## config.mk

```make
export PLATFORM = asap7
export DESIGN_NAME = fsm_bn_span
export DESIGN_NICKNAME = d
export VERILOG_FILES = /design/src/rtl/fsm_bn_span.sv
export SDC_FILE = /design/constraint.sdc
export NUM_CORES = 1
export LEC_CHECK = 0
export ABC_AREA = 1
export BUFFER_PORTS_ARGS = -buffer_cell BUFx4_ASAP7_75t_R
export CAP_MARGIN = 20
export CORE_ASPECT_RATIO = 1.4
export CORE_MARGIN = 2
export CORE_UTILIZATION = 50
export CORNER = TC
export CTS_BUF_LIST = BUFx16f_ASAP7_75t_R
export CTS_CLUSTER_DIAMETER = 40
export CTS_CLUSTER_SIZE = 28
export DETAILED_ROUTE_END_ITERATION = 10
export PLACE_DENSITY = 0.75
export SYNTH_ARGS = -nofsm -noshare
export SYNTH_HDL_FRONTEND = slang
export SYNTH_SLANG_ARGS = --single-unit
```

## constraint.sdc

```tcl
# times in ps, capacitances in fF
create_clock -name clk -period 480 [get_ports clk]
set_clock_uncertainty 10 [all_clocks]
set_input_delay 24 -clock clk [delete_from_list [all_inputs] [get_ports clk]]
set_output_delay 24 -clock clk [all_outputs]
set_load 5 [all_outputs]
```

## src/rtl/fsm_bn_span.sv

```systemverilog
`default_nettype none
// ============================================================================
// Module   : fsm_bn_span
// Brief    : Sequencer for N_EDGE Bresenham edge walkers feeding the Z-buffer
//            span filler. Edge 0 (long edge) is paired in turn with short
//            edges 1..N_EDGE-1. Each walker step is followed by a span-fill
//            request; spans are counted and end of conversion is pulsed.
// Options  : FSM_BN_TMO_EN - watchdog on every wait state; on expiry the
//            block pulses err together with eoc and returns to idle.
// Revision : 1.0 - initial release
// ============================================================================
module fsm_bn_span #(
   parameter int N_EDGE = 3,
   parameter int CNT_W  = 12,
   parameter int TMO_W  = 8,
   localparam int SEL_W = ($clog2(N_EDGE) > 1) ? $clog2(N_EDGE) : 1
) (
   input  logic              clk,
   input  logic              rst,
   input  logic              req_1,
   output logic              ack_1,
   output logic              req_init,
   input  logic              ack_init,
   output logic              init_br,
   output logic [SEL_W-1:0]  edge_sel,
   output logic [N_EDGE-1:0] req_step,
   input  logic [N_EDGE-1:0] ack_step,
   input  logic [N_EDGE-1:0] eol,
   output logic              req_2,
   input  logic              ack_2,
   output logic [CNT_W-1:0]  span_cnt,
   output logic              eoc,
   output logic              err
);

   typedef enum logic [3:0] {
      S_IDLE         = 4'd0,
      S_REQ_INIT     = 4'd1,
      S_W_INIT       = 4'd2,
      S_INIT_BR      = 4'd3,
      S_W_PAIR       = 4'd4,
      S_FILL_FIRST   = 4'd5,
      S_W_FILL_FIRST = 4'd6,
      S_STEP         = 4'd7,
      S_W_STEP       = 4'd8,
      S_REQ_FILL     = 4'd9,
      S_W_FILL       = 4'd10,
      S_NEXT_STAGE   = 4'd11,
      S_DONE         = 4'd12
`ifdef FSM_BN_TMO_EN
      ,S_TMO         = 4'd13
`endif
   } state_t;

   localparam logic [CNT_W-1:0] c_span_max = '1;
   localparam logic [SEL_W-1:0] c_last_sel = SEL_W'(N_EDGE - 1);

   state_t             r_state;
   state_t             w_next;
   logic               r_first;      // high in the first cycle spent in a state
   logic               r_ack_1;
   logic [CNT_W-1:0]   r_span;
   logic [SEL_W-1:0]   r_stage;      // stage index; short edge is stage + 1
   logic [SEL_W-1:0]   w_sel;
   logic               w_pair_idle;
   logic               w_eol_sel;
   logic               w_last_sel;
   logic               w_req_init;
   logic               w_init_br;
   logic               w_step_pulse;
   logic               w_req_2;
   logic               w_eoc;

   assign w_sel       = r_stage + SEL_W'(1);
   assign w_pair_idle = !ack_step[0] && !ack_step[w_sel];
   assign w_eol_sel   = eol[w_sel];
   assign w_last_sel  = (w_sel == c_last_sel);

`ifdef FSM_BN_TMO_EN
   localparam logic [TMO_W-1:0] c_tmo_trip = TMO_W'((1 << TMO_W) - 2);

   logic [TMO_W-1:0]   r_tmo;
   logic               w_in_wait;
   logic               w_err;

   assign w_in_wait = (r_state == S_W_INIT)       || (r_state == S_W_PAIR) ||
                      (r_state == S_W_FILL_FIRST) || (r_state == S_W_STEP) ||
                      (r_state == S_W_FILL);

   // Watchdog: restarts on every state change, advances while waiting
   always_ff @(posedge clk) begin
      if (!rst) begin
         r_tmo <= '0;
      end else if (w_next != r_state) begin
         r_tmo <= '0;
      end else if (w_in_wait) begin
         r_tmo <= r_tmo + TMO_W'(1);
      end
   end

   assign err = w_err;
`else
   assign err = 1'b0;
`endif

   // Next-state and Moore pulse decode; waits ignore busy in their first cycle
   always_comb begin
      w_next       = r_state;
      w_req_init   = 1'b0;
      w_init_br    = 1'b0;
      w_step_pulse = 1'b0;
      w_req_2      = 1'b0;
      w_eoc        = 1'b0;
`ifdef FSM_BN_TMO_EN
      w_err        = 1'b0;
`endif
      case (r_state)
         S_IDLE: begin
            if (!req_1) w_next = S_REQ_INIT;
         end
         S_REQ_INIT: begin
            w_req_init = 1'b1;
            w_next     = S_W_INIT;
         end
         S_W_INIT: begin
            if (!r_first && !ack_init) w_next = S_INIT_BR;
         end
         S_INIT_BR: begin
            w_init_br = 1'b1;
            w_next    = S_W_PAIR;
         end
         S_W_PAIR: begin
            if (!r_first && w_pair_idle) w_next = S_FILL_FIRST;
         end
         S_FILL_FIRST: begin
            w_req_2 = 1'b1;
            w_next  = S_W_FILL_FIRST;
         end
         S_W_FILL_FIRST: begin
            if (!r_first && !ack_2) w_next = S_STEP;
         end
         S_STEP: begin
            w_step_pulse = 1'b1;
            w_next       = S_W_STEP;
         end
         S_W_STEP: begin
            if (!r_first && w_pair_idle) w_next = S_REQ_FILL;
         end
         S_REQ_FILL: begin
            w_req_2 = 1'b1;
            w_next  = S_W_FILL;
         end
         S_W_FILL: begin
            // Long edge finishing, or the last short edge finishing, ends the
            // triangle; this also covers both edges ending on the same step.
            if (!r_first && !ack_2 && w_pair_idle) begin
               if (eol[0] || (w_eol_sel && w_last_sel)) begin
                  w_next = S_DONE;
               end else if (w_eol_sel) begin
                  w_next = S_NEXT_STAGE;
               end else begin
                  w_next = S_STEP;
               end
            end
         end
         S_NEXT_STAGE: begin
            w_next = S_REQ_INIT;
         end
         S_DONE: begin
            w_eoc  = 1'b1;
            w_next = S_IDLE;
         end
`ifdef FSM_BN_TMO_EN
         S_TMO: begin
            w_err  = 1'b1;
            w_eoc  = 1'b1;
            w_next = S_IDLE;
         end
`endif
         default: begin
            w_next = S_IDLE;
         end
      endcase
`ifdef FSM_BN_TMO_EN
      if (w_in_wait && (w_next == r_state) && (r_tmo == c_tmo_trip)) begin
         w_next = S_TMO;
      end
`endif
   end

   // State register and first-cycle marker for the wait states
   always_ff @(posedge clk) begin
      if (!rst) begin
         r_state <= S_IDLE;
         r_first <= 1'b1;
      end else begin
         r_state <= w_next;
         r_first <= (w_next != r_state);
      end
   end

   // ack_1 rises one edge after the first REQ_INIT and falls on return to IDLE
   always_ff @(posedge clk) begin
      if (!rst) begin
         r_ack_1 <= 1'b0;
      end else begin
         r_ack_1 <= (w_next != S_IDLE) && (r_state != S_IDLE);
      end
   end

   // Span counter: cleared on start, saturating increment per fill request
   always_ff @(posedge clk) begin
      if (!rst) begin
         r_span <= '0;
      end else if ((r_state == S_IDLE) && !req_1) begin
         r_span <= '0;
      end else if (w_req_2 && (r_span != c_span_max)) begin
         r_span <= r_span + CNT_W'(1);
      end
   end

   // Stage register: restarts at the first short edge, advances per stage
   always_ff @(posedge clk) begin
      if (!rst) begin
         r_stage <= '0;
      end else if ((r_state == S_IDLE) && !req_1) begin
         r_stage <= '0;
      end else if (r_state == S_NEXT_STAGE) begin
         r_stage <= r_stage + SEL_W'(1);
      end
   end

   // Step pulse reaches only the long edge and the active short edge
   for (genvar gi = 0; gi < N_EDGE; gi++) begin : g_step
      assign req_step[gi] = w_step_pulse && ((gi == 0) || (w_sel == SEL_W'(gi)));
   end

   assign ack_1    = r_ack_1;
   assign req_init = w_req_init;
   assign init_br  = w_init_br;
   assign edge_sel = w_sel;
   assign req_2    = w_req_2;
   assign span_cnt = r_span;
   assign eoc      = w_eoc;

endmodule
`default_nettype wire

```

== Word-level counts from Yosys, hierarchy flattened ==
Index checks and enable logic that the tools add are counted.
Widths: inputs -> output; s select.
Storage, ports and cells
  register bits: 20
  output and inout bits: 23
  word-level logic and storage cells: 66
Cells by class
  $add $sub $neg: 2
  magnitude comparators: 1
  eq/ne operators: 16
  multiplexer cells: 18
  bitwise logic cells: 1
  reduce and logical (&&, ||, !) cells: 23
Operators with widths (number)
  $pmux 4 s12: 1
  $mux 4: 8
  $eq 4x4->1 const B: 5
  $eq 4x3->1 const B: 4
  $add 12x1->12 const B: 1
  $ne 12x12->1 const B: 1
  $logic_and 1x1->1: 11
  $eq 4x2->1 const B: 2
  $reduce_bool 4->1: 2
  $mux 1: 7
  $logic_not 1->1: 6
  $bmux 1 s2: 2
  $eq 4x1->1 const B: 1
  $logic_not 4->1: 1
  $ne 4x4->1: 1
  $reduce_or 2->1: 2
  $lt 2x3->1 const B: 1
  $add 2x1->2 const B: 1
  $eq 2x1->1 const B: 1
  $eq 2x2->1 const B: 1
  $logic_or 1x1->1: 1
  $not 1->1: 1

== Logic depth before layout (Yosys ltp) ==
Gate-level depths: netlist (run 1).
  word-level depth: 10
  mapped depth: 10
  gate-level depth less buffers: 10

== Worst setup path before layout (run 1) ==
Ideal clock, no wire load.
  path type: register -> register
  start: register r_span[0] (netlist: span_cnt[0])
  end: register r_span[1] (netlist: span_cnt[1])
  setup time: 21.5 ps
  arrival time: 251.7 ps
  required time: 448.5 ps
  slack: 196.8 ps
  cell stages (with the launch flop): 10
  path buffers: 1
  cell sequence: DFFHQNx1 -> NOR2x2 -> NAND2x2 -> NOR2x2 -> NAND2x2 -> NOR3x2 -> AOI21x1 -> BUFx6f -> NAND2x1 -> AOI21x1
Between the ends
  cells in the longest elaborated chain, start to end: 2
  elaborated cells between the ends (all ways): 3
RTL lines
  from (decl): RTL line 62  | logic [CNT_W-1:0] r_span;
  from (signal assigned): RTL line 218  | r_span <= r_span + CNT_W'(1);
  parallel branches: the longest is 2 deep, another holds $add 12x1->12
Parallel ways; which one is timed is not known.
A chain may end at the register's enable or synchronous reset.

== Final worst setup path (run 1) ==
  start: register r_state[2]
  end: register r_span[10] (netlist: span_cnt[10])
Between the ends
  cells in the longest elaborated chain, start to end: 4
  elaborated cells between the ends (all ways): 8
RTL lines
  from (decl): RTL line 58  | state_t r_state;
  from (signal assigned): RTL line 197  | r_state <= w_next;
  $eq 4x4->1 or $eq 4x3->1 (tied branches): RTL line 117  | case (r_state)
  $reduce_or 2->1 (no line)
  $mux 1: RTL line 117
  $logic_and 1x1->1: RTL line 217  | end else if (w_req_2 && (r_span != c_span_max)) begin
Several ways; a longest one is shown, not always the timed one.

==> summary by stage, run 1 <==
Run status
The flow ran to the end, and the final reports show no timing, DRC or antenna violations.

STA
The achievable clock frequency is 2830 MHz. The slew at the pin closest to its max-slew limit is 160 ps. The count of pins over their slew limit came to 0. Setup repair after global routing left no endpoint under its margin. Setup violations remaining at the end of the flow were counted as 0.

The post-route minimum period is 353 ps. Headroom to the max-slew limit came out at 0.499. The accumulated negative setup slack is 0 ps.

The post-route fraction of the period consumed by the critical path is 0.735. The number of hold violations in the final report is 0.

Routing
The count of nets left with antenna violations after detail routing is 0. The routed via count is 1,553. After detailed routing, the average wire length per cell comes to 1.48 um.

The M2 wire length is 141 um. After detailed routing, the total wire length is 418 um. Detailed routing placed a total of 19 um of wire on M4. After detailed routing, the M3 layer carries 235 um of wire. The count of TritonRoute iterations in the first routing pass is 2. After the first detailed-routing iteration, the DRC count stood at 1. The number of vias per cell after detailed routing is 5.51. The residual DRC count is 0.

Worst setup path
The end point of the critical path is span_cnt[10]. For the worst setup path, the data required time is 497 ps. For flop-to-flop paths, the worst setup slack is 127 ps. The number of cell instances on the worst register-to-register path is 8. In this run the critical register-to-register path is captured at span_cnt[10]. The maximum fanout count along the critical path is 13. The data arrival time of the critical path is 370 ps. STA classifies the critical path startpoint as a register. The start of the worst register-to-register path is r_state[2]. The endpoint type of the worst setup path is a register. The critical path in this run is classified as reg2reg.

The launch point of the critical path is r_state[2].

Global routing
In the global route stage, M2 resource usage came out at 0.0764. M3 is the most crowded layer. The via count of the first global-routing pass was 1,537. In the global route stage, overall resource usage came out at 0.0455. The pin count of the biggest net entering global routing is 14. For this run the aggregate overflow at the end of global routing stands at 0. The global routing usage on M3 is 0.111. For this run, global-route usage on M4 was measured as 0.0149. The global-route wire length before repair is 677 um.

Placement
The number of placed instances, taps included, is 278. Routability-driven placement finished with a final weighted congestion of 0.532. Once placement finished, the instance area stood at 26.4 sq um. The port buffer count is 32. The HPWL after detailed placement is 367 um.

Power and ir drop
The power density over cell area is 4900 nW/um^2. The analysis attributes to cell leakage a power of 0.0266 uW. The worst-case vdd ir drop is 0.00549 V.

Layout
The post-route core utilization is 0.658. Leaving out fill and tap cells, the most frequent cell in the layout is NAND2x1. The proportion of layout cells with a drive suffix above 1 is 0.292. The total number of nets in the final design is 238.

The final standard cell count with taps included and fillers excluded is 282. Once layout is done, the placed cells without fillers occupy 27.4 sq um. Leaving out fill and tap cells, the most frequent cells in the layout are 39 x NAND2x1, 36 x INVx1, 32 x BUFx4.

The final-layout fill cell count is 258. Compared with the post-synthesis result, the final layout area differs by 24.6%. The repair_antennas step left the layout with diodes totalling 0.

Clock network
Gates resized during post-CTS repair numbered 0. The clock tree root driver cell is BUFx16f. TritonCTS built the clock tree. The worst-case clock buffer depth is 2. For this design, the CTS-stage hold fixing added 0 buffers. In this run, CTS created clock tree buffers numbering 3. Clock tree synthesis found a total of 20 sinks. The H-tree depth is 1.

The setup fix buffers added after clock tree synthesis is 0. The clock-pin slew on the worst setup and hold paths is 11 ps. At the later pin of the worst-skew pair, clock insertion delay measures 37 ps.

Synth
Summing every instance area after synthesis gives 22.0 sq um. The gate count after technology mapping is 196. Averaged over all synthesized cells, the footprint is 0.112 sq um. The number of nets in the synthesized netlist is 207. In this run, synthesis produced a sequential element count of 20.

The netlist uses 25 different library cells. For this run, the number of Yosys warnings is 1. The sequential fraction of the synthesis area is 0.265.

Die
The initial utilization of the core area, before any placement, comes to 0.528. In this run the horizontal extent of the chip is 9.60 um. The die covers 114 sq um.

In this run the standard cell core region covers 41.6 sq um. The height of the die is 11.8 um. In this run the count of I/O pins placed on the die edge is 34. The floorplan has 28 rows.

Job
The count of maximum capacitance violations is 0.

Worst hold path
The worst min-delay path class is in2reg.
## cell families (layout without fill, tap and decap cells)
| family | count (synthesis) | after routing | synth area share |
|---|---|---|---|
| and+or+nand+nor | 87 | 87 | 0.377 |
| other | 1 | 1 | 0.00199 |
| xor gates and xnor gates | 11 | 11 | 0.0802 |
| buffers and inverters | 44 | 74 | 0.101 |
| AOI/OAI and AO/OA | 33 | 33 | 0.174 |
| DFF | 20 | 20 | 0.265 |
## cells in the mapped netlist
master | n | share of area
NAND2x2 | 2 | 0.013
AO31x2 | 1 | 0.011
DFFHQNx1 | 20 | 0.27
NOR3x1 | 2 | 0.015
INVx3 | 1 | 0.0033
OA21x2 | 2 | 0.0093
OAI21x1 | 9 | 0.048
NAND3x1 | 1 | 0.0073
AND4x1 | 2 | 0.0093
OR2x2 | 2 | 0.0080
XOR2x2 | 11 | 0.080
NOR2x1 | 24 | 0.095
TIELOx1 | 1 | 0.0020
INVx1 | 36 | 0.072
AOI21x1 | 17 | 0.090
BUFx2 | 4 | 0.013
NAND2x1 | 39 | 0.16
AO21x1 | 4 | 0.016
BUFx6f | 1 | 0.0066
NOR3x2 | 1 | 0.013
AND3x1 | 5 | 0.020
NOR2x2 | 2 | 0.013
BUFx3 | 1 | 0.0040
INVx2 | 1 | 0.0027
AND2x2 | 7 | 0.028
## power breakdown
group | switching (uW) | internal (uW) | total, uW
Sequential | 1.63 | 51.4 | 53.0
Combinational | 10.0 | 7.07 | 17.1
Clock | 19.9 | 44.1 | 64.0
Total | 31.6 | 103 | 134
## worst min path at each step
stage,depth (start not counted),start,slack (ps),end
after floorplan,1,rst,21,r_state[3]
after global placement,2,rst,49,r_state[1]
after detailed placement,2,rst,50,r_state[0]
after CTS,2,rst,9,r_state[0]
after global routing,2,rst,9,r_state[0]
final,2,rst,10,r_state[0]
## sequential cells by signal (all words and copies together) (netlist names)
signal    flops
ack_1         1
r_state       4
r_first       1
r_stage       2
span_cnt     12
## area by class of cell
type / instances / area (sq um) / area share
clock inverters: 1 / 0.0729 / 0.00266
tie cells: 1 / 0.0437 / 0.00160
multi-input cells: 131 / 13.9 / 0.507
flip-flops and latches: 20 / 5.83 / 0.213
well taps: 56 / 1.63 / 0.0596
inverters: 38 / 1.71 / 0.0623
repair buffers: 32 / 3.27 / 0.119
clock buffers: 3 / 0.962 / 0.0351
## metrics by stage
stage	hold slack, ps	setup slack [ps]	total power, uW
finish	10.0	127	134
global route	9.00	111	137
CTS	9.41	127	135
detailed placement	49.5	133	71.4
global placement	49.3	137	71.3
floorplan	21.0	197	67.3
## critical path, stage by stage, from the launching register on
cell      delay (ps)
DFFHQNx1          72
INVx1             25
NOR2x1            22
INVx1             23
AO21x1            35
AOI21x1           70
INVx3             44
NAND2x1           24
AOI21x1           14
## layer usage
layer | vias to the layer above | part of all wire
M7 | - | 0
M6 | 0 | 0
M5 | 0 | 0.053
M4 | 23 | 0.045
M3 | 57 | 0.56
M2 | 826 | 0.34
M1 | 647 | -
Power figures use the tool's default switching activity.
==> run 2: changes to the inputs <==
- clock period: 480 -> 336 ps (I/O delays scaled with it)
==> run 2 against run 1 <==
  * Utilization up 1.3 points
  * Largest power group unchanged
  * Hold slack worse by 8.1 ps
  * Design area is 1.9% higher
  * Non-clock buffer count is 6 higher
  * Sequential power grew 42%
  * Total power up 44%
  * Wire length up 1.4%
  * Highest routed layer unchanged
  * Cell count is 2.1% higher
  * Via count rose by 1.0%
  * Sequential cell count stayed put
  * Sequential share of layout area is 0.40 points lower
  * Worst setup slack lost 89 ps
==> summary by stage, run 2 (synthesis results as in run 1) <==
Run status
The flow ran to the end, and the final reports show no timing, DRC or antenna violations.

Power and ir drop
The total chip power was 193 uW (+44%). The power density over cell area is 6900 nW/um^2 (+41%). The worst-case vdd ir drop was 0.00578 V (+5.4%). The total leakage power came to 0.0277 uW (+4.1%).

STA
The post-route minimum period is 298 ps (-54.6 ps). The achievable clock frequency was 3350 MHz (+18%). The count of pins over their slew limit is 0 (unchanged). The slew at the pin closest to its max-slew limit came to 77.0 ps (-83.4 ps). The post-route fraction of the period consumed by the critical path is 0.888 (+0.153).

The worst hold slack is 1.88 ps (-8.12 ps). The count of final setup violators is 0 (unchanged). Setup repair after global routing left no endpoint under its margin. The accumulated negative setup slack is 0 ps (unchanged). The number of hold violations in the final report came to 0 (unchanged).

The worst path setup slack after routing came to 37.7 ps (-89.4 ps). The relative slew slack was 0.759 (+0.261).

Clock network
The clock-pin slew on the worst setup and hold paths was 12 ps (about the same). The count of cells resized by post-cts repair is 0 (unchanged). The clock insertion delay at the later pin of the skew report is 37 ps (about the same). The H-tree depth is 1 (unchanged). The hold buffer count at CTS is 0 (unchanged).

The number of clock buffers inserted by TritonCTS was 3 (unchanged). The worst-case clock buffer depth was 2 (unchanged). The clock tree root driver cell is BUFx16f. The total number of clock tree sinks is 20 (unchanged). The clock tree from TritonCTS is done. The setup fix buffers added after clock tree synthesis came to 0 (unchanged).

Die
The row count was 28 (unchanged). The die boundary width came to 9.60 um (unchanged). The area of the die is 114 sq um (unchanged). The height of the die came to 11.8 um (unchanged). The number of primary I/O pins came to 34 (unchanged). The core outline area is 41.6 sq um (unchanged). The starting utilization of the core area is 0.528 (unchanged).

Worst setup path
The register-to-register setup slack is 38 ps (-89 ps). The endpoint type of the worst setup path is a register. The kind of start point of the critical path is a register.

The data arrival time of the critical path is 310 ps (-60 ps). The worst setup path is of the reg2reg kind. The required time at the worst-slack endpoint is 348 ps (-149 ps). The maximum fanout count along the critical path came to 11 (-2).

Global routing
The final global-route overflow total is 0 (unchanged). The global-route wire length before repair is 712 um (+5.2%). The total global-route track usage came to 0.0478 (+0.00231).

The pin count of the biggest net entering global routing is 13 (-1). The via count of the first global-routing pass is 1,621 (+5.5%).

Layout
The final standard cell count with taps included and fillers excluded is 288 (+2.1%). The final-layout fill cell count was 238 (-7.8%). From synthesis to final layout, the design area changed by 27.0%. The total number of nets in the final design is 244 (+2.5%).

In the layout the commonest cells are 39 x NAND2x1, 36 x INVx1, 32 x BUFx4. The area of combinational cells with multiple inputs was 13.9 sq um (unchanged). The number of flip-flops under the largest register name was 12 (unchanged). The antenna diode count is 0 (unchanged).

The commonest non-fill, non-tap cell in the layout is NAND2x1. The proportion of layout cells with a drive suffix above 1 is 0.310 (+0.0183). The area taken by flip-flops and latches is 5.83 sq um (unchanged).

Placement
The HPWL after detailed placement came to 382 um (+4.0%). The final weighted congestion of routability-driven global placement is 0.525 (-1.2%). The worst slack at placement is 33.2 ps (-99.7 ps). The port buffer count is 32 (unchanged). The placed instance count is 284 (+2.2%).

Routing
The routed via count came to 1,569 (+1.0%). The count of TritonRoute iterations in the first routing pass was 2 (unchanged). The residual DRC count is 0 (unchanged). The count of nets left with antenna violations after detail routing is 0 (unchanged).

The number of vias per cell after detailed routing is 5.45 (-1.1%). The DRC violation total after the first TritonRoute iteration was 12 (+11). The sum of routed wire length over all layers is 424 um (+1.4%).

The detailed-route wire length per cell is 1.47 um (-0.68%).

Job
The count of maximum capacitance violations came to 0 (unchanged).

Worst hold path
The worst min-delay path class is in2reg.
## run 2: cell type report
class                           count  area share
Multi-Input combinational cell    131       0.497
Sequential cell                    20       0.209
Timing Repair Buffer               38       0.136
Inverter                           38      0.0611
Tap cell                           56      0.0585
Clock buffer                        3      0.0345
Clock inverter                      1     0.00261
Tie cell                            1     0.00157
## run 2: through the flow
stage	utilization	cell area (sq um)
6_report	0.671	27.9
5_1_grt	0.671	27.9
4_1_cts	0.671	27.9
3_5_place_dp	0.646	26.9
2_1_floorplan	-	22.0
3_3_place_gp	0.646	26.9
## run 2: path summary, 6_finish.rpt
kind,start,endpoint,depth (start not counted)
hold reg to reg,span_cnt[11],span_cnt[11],2
setup / recovery,span_cnt[0],span_cnt[3],9
hold / removal,rst,r_state[2],2
setup reg to reg,span_cnt[0],span_cnt[3],9
## run 2: where the power goes
group          internal [uW]  switching (uW)  total, uW
Sequential              73.3            1.71       75.1
Combinational           11.1            15.3       26.5
Clock                   63.0            28.2       91.2
Total                    147            45.3        193
## run 2: critical path, stage by stage (launching register included)
cell      delay, ps
DFFHQNx1         65
NOR2x2           23
NAND2x2          19
NOR2x2           18
NAND2x2          26
NOR3x2           22
AOI21x1          27
BUFx3            40
NAND2x1          16
AOI21x1          13
## run 2: per-layer routing
metal / wire (um) / vias to the layer above / GRT usage
M6: 0 / 0 / 0
M7: 0 / - / 0
M1: - / 659 / -
M3: 232 / 56 / 0.111
M4: 24 / 25 / 0.0190
M5: 27 / 0 / 0.0166
M2: 139 / 829 / 0.0820
==> run 3: changes to the inputs <==
- CELL_PAD_IN_SITES_DETAIL_PLACEMENT: default -> 1
- CELL_PAD_IN_SITES_GLOBAL_PLACEMENT: default -> 2
- CORE_UTILIZATION: 50 -> 25
- PLACE_DENSITY: 0.75 -> default
- PLACE_DENSITY_LB_ADDON: default -> 0.1
==> run 3 against run 2 <==
  * Sequential cell count did not move
  * Critical path type is now reg2out
  * Critical path depth decreased by 4
  * Register-to-register slack improved by 2 ps
  * Critical endpoint is now req_step[1]
  * Clock power is 0.5% higher
  * Sequential share of layout area fell by 0.50 points
  * Worst setup slack lost 3.7 ps
  * Cell count grew 8.3%
  * Via count decreased by 4.1%
  * Design area rose by 2.5%
  * First-iteration DRC count grew to 2.9 times the previous value
  * Combinational power about the same
  * Sequential power about the same
==> summary by stage, run 3 (synthesis results as in run 1) <==
Placement
The final weighted congestion of routability-driven global placement is 0.529 (+0.61%). The HPWL after detailed placement is 418 um (+9.6%). The port buffer count was 32 (unchanged).

Routing
The DRC violation total after the first TritonRoute iteration came to 35 (+23). The number of vias per cell after detailed routing is 4.82 (-12%). The count of nets left with antenna violations after detail routing is 0 (unchanged). The detailed-route wire length per cell came to 1.58 um (+7.1%). The M2 wire length is 177 um (+27%). The sum of routed wire length over all layers was 492 um (+16%). The residual DRC count came to 0 (unchanged). The routed via count came to 1,504 (-4.1%). The count of TritonRoute iterations in the first routing pass is 2 (unchanged).

The amount of wire on M3 after detailed routing is 264 um (+14%). The routed length on M4 is 26 um (+8.3%).

Global routing
The global-route wire length before repair is 803 um (+13%). The total global-route track usage is 0.0355 (-0.0123). The pin count of the biggest net entering global routing is 12 (-1). The via count of the first global-routing pass came to 1,606 (-0.93%). The final global-route overflow total came to 0 (unchanged).

Layout
Leaving out fill and tap cells, the most frequent cells in the layout are 39 x NAND2x1, 36 x INVx1, 32 x BUFx4. The proportion of layout cells with a drive suffix above 1 was 0.310 (unchanged). The total number of nets in the final design is 244 (unchanged).

The antenna diode count is 0 (unchanged). The final-layout fill cell count was 542 (+130%). The area taken by flip-flops and latches is 5.83 sq um (unchanged). The synthesis-to-finish area growth is 30.1%. The library cell used most frequently in the layout, excluding fill and tap cells, is NAND2x1. The area of combinational cells with multiple inputs is 13.9 sq um (unchanged). The number of flip-flops under the largest register name is 12 (unchanged).

Power and ir drop
The switching power as a share of total power came to 0.239 (+0.00432). The total leakage power is 0.0277 uW (-0.16%). The internal portion of total power was 147 uW (-0.24%). The fraction of power consumed by the clock network is 0.474 (about the same). The total chip power is 193 uW (+0.33%).

The total net switching power is 46.3 uW (+2.2%). The power density over cell area is 6760 nW/um^2 (-2.1%). The worst-case vdd ir drop is 0.00232 V (-60%). The share of total power in sequential cells is 0.389 (about the same). The part of the total power dissipated in combinational logic was 0.137 (about the same).

STA
The achievable clock frequency came to 3310 MHz (-1.2%). The slew at the pin closest to its max-slew limit was 88.3 ps (+11.3 ps). The count of final setup violators is 0 (unchanged). The post-route minimum period is 302 ps (+3.73 ps). The relative slew slack was 0.724 (-0.0352). Setup repair after global routing left no endpoint under its margin.

The count of pins over their slew limit is 0 (unchanged). The number of hold violations in the final report is 0 (unchanged). The post-route fraction of the period consumed by the critical path is 0.899 (+0.0111).

The accumulated negative setup slack is 0 ps (unchanged).

Clock network
The clock insertion delay at the later pin of the skew report was 37 ps (about the same). The count of cells resized by post-cts repair is 0 (unchanged). The hold buffer count at CTS was 0 (unchanged).

Clock tree synthesis selected as its root buffer the cell BUFx16f. The clock-pin slew on the worst setup and hold paths is 11 ps (about the same). The H-tree depth is 1 (unchanged). The worst-case clock buffer depth is 2 (unchanged). The setup fix buffers added after clock tree synthesis is 0 (unchanged). The clock tree from TritonCTS is done. The total number of clock tree sinks came to 20 (unchanged). The number of clock buffers inserted by TritonCTS is 3 (unchanged).

Worst setup path
The cell that appears most often on the critical path is NOR2x1. The path type of the worst setup path is reg2out. The delay contributed by the slowest stage of the critical path is 86 ps (+21 ps). The signal on the critical path passes through NOR2x1 -> INVx1 -> NOR2x1 -> AND2x2 -> BUFx4. STA classifies the critical path endpoint as a primary output. The data arrival time of the critical path came to 275 ps (-35 ps). STA classifies the critical path startpoint as a register. The required time at the worst-slack endpoint is 309 ps (-39 ps). The worst-path cell with the longest stage delay is DFFHQNx1.

The maximum fanout count along the critical path is 8 (-3).

Die
The area of the die is 180 sq um (+58%). The starting utilization of the core area is 0.260 (-0.268). The core outline area came to 84.6 sq um (+100%). The die boundary width is 11.9 um (+24%). The row count is 40 (+43%). The height of the die is 15.1 um (+27%). The number of primary I/O pins was 34 (unchanged).

Run status
The flow ran to the end, and the final reports show no timing, DRC or antenna violations.

Worst hold path
In this run the worst hold path is classified as in2reg.

Job
The count of maximum capacitance violations is 0 (unchanged).
==> run 3: changes by cell type in the layout (fill, tap and decap cells not counted) <==
cell   previous run  this run
INVx3             2         1
INVx2             1         2
==> run 3: stage by stage <==
step | worst slack, ps | area [sq um] | utilization | cells | hold slack [ps]
after floorplan | 52.8 | 22.0 | - | 196 | 13.8
after global placement | 35.8 | 27.6 | 0.326 | 308 | 42.9
after detailed placement | 32.7 | 27.6 | 0.326 | 308 | 42.8
after CTS | 27.9 | 28.6 | 0.338 | 312 | 1.63
after global routing | 18.2 | 28.6 | 0.338 | 312 | 1.72
final | 33.9 | 28.6 | 0.338 | 312 | 1.98
==> run 3: final cells by class <==
cell class,instances,area share
Sequential cell,20,0.204
Tie cell,1,0.00153
Clock buffer,3,0.0336
Clock inverter,1,0.00204
Tap cell,80,0.0815
Timing Repair Buffer,38,0.133
Inverter,38,0.0596
Multi-Input combinational cell,131,0.485
==> run 3: final timing paths <==
check        depth (start not counted)  slack, ps          from      endpoint
min                                  2          2           rst    r_state[3]
max reg2reg                          9         40   span_cnt[1]   span_cnt[0]
max                                  5         34    r_state[1]   req_step[1]
min reg2reg                          2         64  span_cnt[11]  span_cnt[11]
==> run 3: layer usage <==
layer / share of wire / track usage / vias up
M2: 0.36 / 0.0665 / 778
M7: 0 / 0 / -
M1: - / - / 659
M3: 0.54 / 0.0783 / 43
M6: 0 / 0 / 0
M4: 0.053 / 0.0139 / 24
M5: 0.049 / 0.0124 / 0
==> run 3: critical path, delay by kind of cell, from the launching register on <==
family | cells | cell delay [ps]
simple gates | 3 | 92
flops | 1 | 86
buf+inv | 2 | 57
==> run 3: power groups by stage <==
stage | combinational [uW] | clock [uW] | sequential [uW]
2_1_floorplan | 19.9 | 0 | 76.2
3_3_place_gp | 27.1 | 0 | 76.9
3_5_place_dp | 27.0 | 0 | 76.9
4_1_cts | 27.1 | 92.8 | 75.3
5_1_grt | 28.3 | 95.9 | 75.2
6_report | 26.5 | 91.7 | 75.2
